### src/rtl/sm4_tau_sched.sv
// Time-shares one external SM4 S-box between the round-function and key-expansion
// datapaths: each accepted 32-bit word is substituted byte by byte and returned whole.
module sm4_tau_sched #(
   parameter int SBOX_LAT  = 0,
   parameter bit LAST_INIT = 1'b1
) (
   input  logic        clk,
   input  logic        rst_n,
   input  logic        req0_valid,
   input  logic [0:31] req0_data,
   output logic        req0_ready,
   input  logic        req1_valid,
   input  logic [0:31] req1_data,
   output logic        req1_ready,
   output logic [0:7]  sbox_in,
   input  logic [0:7]  sbox_out,
   output logic        resp_valid,
   output logic        resp_id,
   output logic [0:31] resp_data,
   output logic        busy
);

   typedef enum logic [1:0] {IDLE, ISSUE, DRAIN, DONE} state_t;

   state_t      state;
   logic [1:0]  cnt;
   logic [0:31] word_q;
   logic [0:31] result_q;
   logic [0:31] result_d;
   logic        id_q;
   logic        last_q;
   logic        in_idle;
   logic        grant0;
   logic        grant1;
   logic        wr_en;
   logic [1:0]  wr_idx;

   // Grants are gated by rst_n so ready reads 0 while reset is held.
   always_comb begin
      in_idle = rst_n && (state == IDLE);
      grant0  = in_idle && req0_valid && (!req1_valid || last_q);
      grant1  = in_idle && req1_valid && (!req0_valid || !last_q);
   end

   assign req0_ready = grant0;
   assign req1_ready = grant1;
   assign resp_valid = (state == DONE);
   assign busy       = (state != IDLE);

   // NOTE: every variable assigned in always_comb gets a default first, so no latch is inferred.
   always_comb begin
      sbox_in = 8'h00;
      wr_en   = 1'b0;
      wr_idx  = cnt;
      if (state == ISSUE) begin
         sbox_in = word_q[{cnt, 3'b000} +: 8];
      end else if (state == DRAIN) begin
         sbox_in = word_q[24 +: 8];
      end
      if (SBOX_LAT == 0) begin
         wr_en  = (state == ISSUE);
         wr_idx = cnt;
      end else begin
         // A registered S-box returns the byte issued one cycle earlier.
         if (state == ISSUE) begin
            wr_en  = (cnt != 2'd0);
            wr_idx = cnt - 2'd1;
         end else if (state == DRAIN) begin
            wr_en  = 1'b1;
            wr_idx = 2'd3;
         end
      end
      result_d = result_q;
      if (wr_en) begin
         result_d[{wr_idx, 3'b000} +: 8] = sbox_out;
      end
   end

   // NOTE: sequential state uses non-blocking assignments only, so every register samples pre-edge values.
   always_ff @(posedge clk or negedge rst_n) begin
      if (!rst_n) begin
         state     <= IDLE;
         cnt       <= 2'd0;
         word_q    <= 32'h0;
         result_q  <= 32'h0;
         id_q      <= 1'b0;
         last_q    <= LAST_INIT;
         resp_id   <= 1'b0;
         resp_data <= 32'h0;
      end else begin
         result_q <= result_d;
         case (state)
            IDLE: begin
               if (grant0 || grant1) begin
                  word_q <= grant1 ? req1_data : req0_data;
                  id_q   <= grant1;
                  last_q <= grant1;
                  cnt    <= 2'd0;
                  state  <= ISSUE;
               end
            end
            ISSUE: begin
               cnt <= cnt + 2'd1;
               if (cnt == 2'd3) begin
                  if (SBOX_LAT == 0) begin
                     state     <= DONE;
                     resp_data <= result_d;
                     resp_id   <= id_q;
                  end else begin
                     state <= DRAIN;
                  end
               end
            end
            DRAIN: begin
               state     <= DONE;
               resp_data <= result_d;
               resp_id   <= id_q;
            end
            default: begin
               state <= IDLE;
            end
         endcase
      end
   end

endmodule

### config.mk
export PLATFORM = asap7
export DESIGN_NAME = sm4_tau_sched
export DESIGN_NICKNAME = d
export VERILOG_FILES = /design/src/rtl/sm4_tau_sched.sv
export SDC_FILE = /design/constraint.sdc
export NUM_CORES = 1
export LEC_CHECK = 0
export BUFFER_PORTS_ARGS = -buffer_cell BUFx2_ASAP7_75t_R
export CAP_MARGIN = 20
export CORE_MARGIN = 1
export CORE_UTILIZATION = 56
export CORNER = WC
export DETAILED_ROUTE_END_ITERATION = 6
export PLACE_DENSITY = 0.82
export SYNTH_ARGS = -nofsm -noshare
export SYNTH_HDL_FRONTEND = slang
export SYNTH_SLANG_ARGS = --single-unit
### constraint.sdc
# times in ps, capacitances in fF
create_clock -name clk -period 490 [get_ports clk]
set_clock_uncertainty 20 [all_clocks]
set_input_delay 73.5 -clock clk [delete_from_list [all_inputs] [get_ports clk]]
set_output_delay 73.5 -clock clk [all_outputs]
set_load 0.5 [all_outputs]
# Word level (Yosys, flattened, before mapping)
# Index checks and enable logic that the tools add are counted.
dict set report classes {
  n_addsub 2
  eq_ne 6
  shifts 3
  muxes 14
  n_bitwise 1
  reduce_logical 19
}
# cell count
set ops {}
lappend ops {{32-bit 2-to-1 mux} 3}
lappend ops {{32-bit one-hot mux with 2 select lines} 1}
lappend ops {{33-bit by 7-bit variable shift with 32-bit output (first input constant)} 1}
lappend ops {{32-bit by 6-bit variable part select with 33-bit output} 1}
lappend ops {{33-bit by 7-bit variable part select with 32-bit output} 1}
lappend ops {{32-bit bitwise mux} 1}
lappend ops {{8-bit 2-to-1 mux} 2}
lappend ops {{2-bit AND reduction} 4}
lappend ops {{6-bit negation with 7-bit output} 1}
lappend ops {{2-bit == test (second input constant)} 3}
lappend ops {{2-bit 2-to-1 mux} 3}
lappend ops {{5-bit NOT with 6-bit output} 1}
lappend ops {{2-bit one-hot mux with 3 select lines} 1}
lappend ops {{2-bit nonzero test} 3}
lappend ops {{1-bit logical AND} 5}
lappend ops {{2-bit by 1-bit != test with 1-bit output (second input constant)} 2}
lappend ops {{2-bit one-hot mux with 2 select lines} 1}
lappend ops {{1-bit zero test} 3}
lappend ops {{1-bit logical OR} 3}
lappend ops {{2-bit by 1-bit adder with 2-bit output (second input constant)} 1}
lappend ops {{2-bit by 1-bit == test with 1-bit output (second input constant)} 1}
lappend ops {{2-bit zero test} 1}
lappend ops {{1-bit one-hot mux with 2 select lines} 1}
lappend ops {{1-bit 2-to-1 mux} 1}
dict set report totals {
  ff_bits 103
  in_bits 76
  output_inout_bits 45
  word_cells 53
}

# Depth between registers and ports, before layout
dict set report depth {
  word_depth 7
  mapped_depth 6
  depth_no_buf 5
}

# Worst setup path before layout
# No wires, ideal clock.
dict set report synth_timing {
  path_type {reg-to-output}
  startpoint {register state[1]}
  endpoint {output port sbox_in[1] in the netlist's numbering}
  arrival_ps 333.7
  required_ps 396.5
  setup_slack_ps 62.8
  path_stages_with_launch 6
  n_path_buf 2
  cell_sequence {DFFASRHQNx1 > INVx2 > BUFx4f > OR4x1 > BUFx4f > OAI21x1}
}
dict set report synth_via {
  elab_chain_cells 3
  word_cells_on_any_way 4
}
# item line_no
set synth_lines {}
lappend synth_lines {{start: declaration} 25} ;# state_t state;
lappend synth_lines {{start signal: assignment} 82} ;# state <= IDLE;
lappend synth_lines {{start signal: assignment} 99} ;# state <= ISSUE;
lappend synth_lines {{start signal: assignment} 106} ;# state <= DONE;
lappend synth_lines {{2-bit == test} 57} ;# end else if (state == DRAIN) begin
lappend synth_lines {{8-bit 2-to-1 mux} 57}
lappend synth_lines {{8-bit 2-to-1 mux (*)} 55} ;# if (state == ISSUE) begin
lappend synth_lines {{end: declaration} 15} ;# output logic [0:7] sbox_in,
# Every way passes the cells marked *; elsewhere a longest branch is shown, timed or not.

# Worst setup path after layout
dict set report layout_timing {
  startpoint {register cnt[0]}
  endpoint {output port sbox_in[7] in the netlist's numbering}
}
dict set report layout_via {
  elab_chain_cells 3
}
# item line_no
set layout_lines {}
lappend layout_lines {{start: declaration} 26} ;# logic [1:0] cnt;
lappend layout_lines {{start signal: assignment} 103} ;# cnt <= cnt + 2'd1;
lappend layout_lines {{5-bit NOT with 6-bit output (implied by the code)} 56} ;# sbox_in = word_q[{cnt, 3'b000} +: 8];
lappend layout_lines {{32-bit by 6-bit variable part select with 33-bit output} 56}
lappend layout_lines {{8-bit 2-to-1 mux} 55}
# Every way passes these cells.

==> metrics <==
highest-delay cell along the critical path DFFASRHQNx1; Rel. slew slack 0.3050; Layout area overhead 25.30%; DR top layer M5; final worst slack -46.78 ps; fin cells 881; Crit path max-delay family compound AO/OA/AOI/OAI gates; crit-path max FO 6; commonest cells after routing, fill and taps aside BUFx2, DFFASRHQNx1, TIEHIx1, INVx1, AOI21x1; M2 wire length 564 µm; CTS Buffer Depth 2; min Tclk post-route between 500 and 600 ps; Total Power 0.001063 W; Post-synth top flop DFFASRHQNx1; Starting Density 0.5778; CTS buffer count 9; routed len/inst 2.000 µm; Power Dens Cells around 11000 nW/µm²; failing checks negative setup slack; Synth Register Bits 103; Root Buffer BUFx4; Critical Path AT 443 ps; M4 wire length just over 200 µm; status complete, but fails checks; Worst EP required 397 ps; MaxCap Viol Count 0; H-tree depth 3; Die X-Extent 13.93 µm; measured slew at the worst slew-check pin 222.4 ps; final WL 1.762 mm; CTS clk-pin slew, worst paths 42 ps; crit path cell chain BUFx3, BUFx6f, NAND2x1, OA211x2, OA21x2, AO21x1, BUFx3; fmax 1863 MHz; CP most frequent cell BUFx3; M3 WL post-DR 936 µm; post-synth cell types 31; via count 6109; Total Routing Usage GR 0.1111; Synthesis Warnings 1; diode count 0; post-route antenna net violation count 0; CTS tree done; endpoints failing setup 8; Pins Over Slew Limit 0; first-pass GRT wire length ~2.8 mm; DRC viols 0; I/O pins 121; syn_area_per_cell between 0.15 and 0.2 µm²; commonest non-fill, non-tap cell in the layout BUFx2; sequential area share after synthesis 0.4899; CP endpoint kind output port; Mapped Area around 80 µm²; Die Span Y 13.93 µm; vias in the first global route 5752; grt total ovfl 0; final hold vios 0; Vias/cell about 7; Placeable Area 137.9 µm²; Num Clock Sinks 103; final net count 868; Initial DRC Count 222; gpl congestion 0.5556; drt first pass iters 4; Die ar. roughly 190 µm²; Critical Path Start Type register; Min-Delay Path Class in2reg; crit-path max cell delay 105 ps; buffers and inverters on the worst path 3; RSZ-0062 raised after global routing true; pin count of the biggest net entering global routing 77; # rows 43; asr flop ratio synth 1.000; Inst Count DP 817; IO Port Bufs 120; fraction of layout cells with a size suffix above 1 0.3623; DP HPWL 1.255 mm; Leak Pwr a little over 900 nW; Crit Path Category reg2out; worst vdd ir 3962 µV; cell count after synthesis 530; Skew-Pair Late Insertion Delay 98 ps; fin crit share 1.095; fin util 0.7240; r2r setup slk 34 ps
## final timing paths
path / startpoint / end / cells after the start
max: cnt[0] / sbox_in[7] / 7
min: req0_data[5] / word_q[5] / 4
max reg2reg: state[1] / word_q[19] / 8
min reg2reg: resp_data[18] / resp_data[18] / 1
max in group asynchronous: rst_n / word_q[27] / 3
min in group asynchronous: rst_n / result_q[31] / 2
## tightest hold or removal path: cells and delay by family
family / cells / cell delay, ps
AO/OA/AOI/OAI: 1 / 15
buffers and inverters: 2 / 51
AND/OR/NAND/NOR: 1 / 19
## report_power, final
group          internal [W]  total (W)  switching (W)
sequential         0.000346   0.000408      0.0000620
combinational      0.000283   0.000559       0.000275
clock             0.0000364  0.0000970      0.0000606
total              0.000665    0.00106       0.000397
## state kept, by name, summed over array words and instances (netlist names)
signal,count
last_q,1
word_q,32
id_q,1
cnt,2
resp_id,1
result_q,32
resp_data,32
state,2
## per-layer routing
layer  vias to the layer above  GRT usage
M1                        2274          -
M2                        3288     0.2408
M3                         481     0.2342
M4                          66    0.03467
M5                           0    0.03425
M6                           0          0
M7                           -          0
## cell families after synthesis
logic type	Yosys count	share of synthesized area
compound gates	181	0.2698
simple gates	116	0.1416
other cells	1	0.0005488
buf+inv	129	0.09806
flops	103	0.4899
## cell usage after synthesis, types with 8 or more instances
cell type    number  share of area
AND3x1            8         0.0088
NAND2x1          32          0.035
OR5x1             8          0.012
OR3x1            16          0.018
AND2x2           18          0.020
BUFx3             9         0.0099
AO21x1           34          0.037
AOI22x1          18          0.033
AND5x1           24          0.035
OAI21x1          32          0.047
DFFASRHQNx1     103           0.49
BUFx2            29          0.027
OA21x2           15          0.019
INVx1            76          0.042
AOI21x1          37          0.054
OA22x2           15          0.027
OA211x2          13          0.019
AO221x1          14          0.026
## stage by stage
step           setup slack, ps  setup TNS, ps  instance area, µm²  hold WS (ps)
6_report                -46.78         -360.0               99.86         12.54
3_5_place_dp             17.76              0               93.81         62.73
5_1_grt                 -59.54         -466.6               99.86         5.660
2_1_floorplan            62.77              0               84.16         10.66
3_3_place_gp             27.80              0               93.81         62.25
4_1_cts                 -47.61         -366.6               99.00         10.04
## repair_timing
item,4_1_cts,5_1_grt
setup buffers,8,6
pin swaps,1,5
hold buffers,36,0
setup endpoints to repair,10,32
resized for setup,13,19
hold endpoints to repair,18,0
cloned,2,0
## cell type report
type	count	area, µm²
clock buffer	11	1.196
clock inverter	3	0.2333
fill	666	38.07
inverter	82	3.732
multi-input combinational	297	33.13
sequential	103	39.05
tap	86	2.508
tie	103	4.505
timing repair buffer	196	15.51
(Power assumes the default switching activity.)
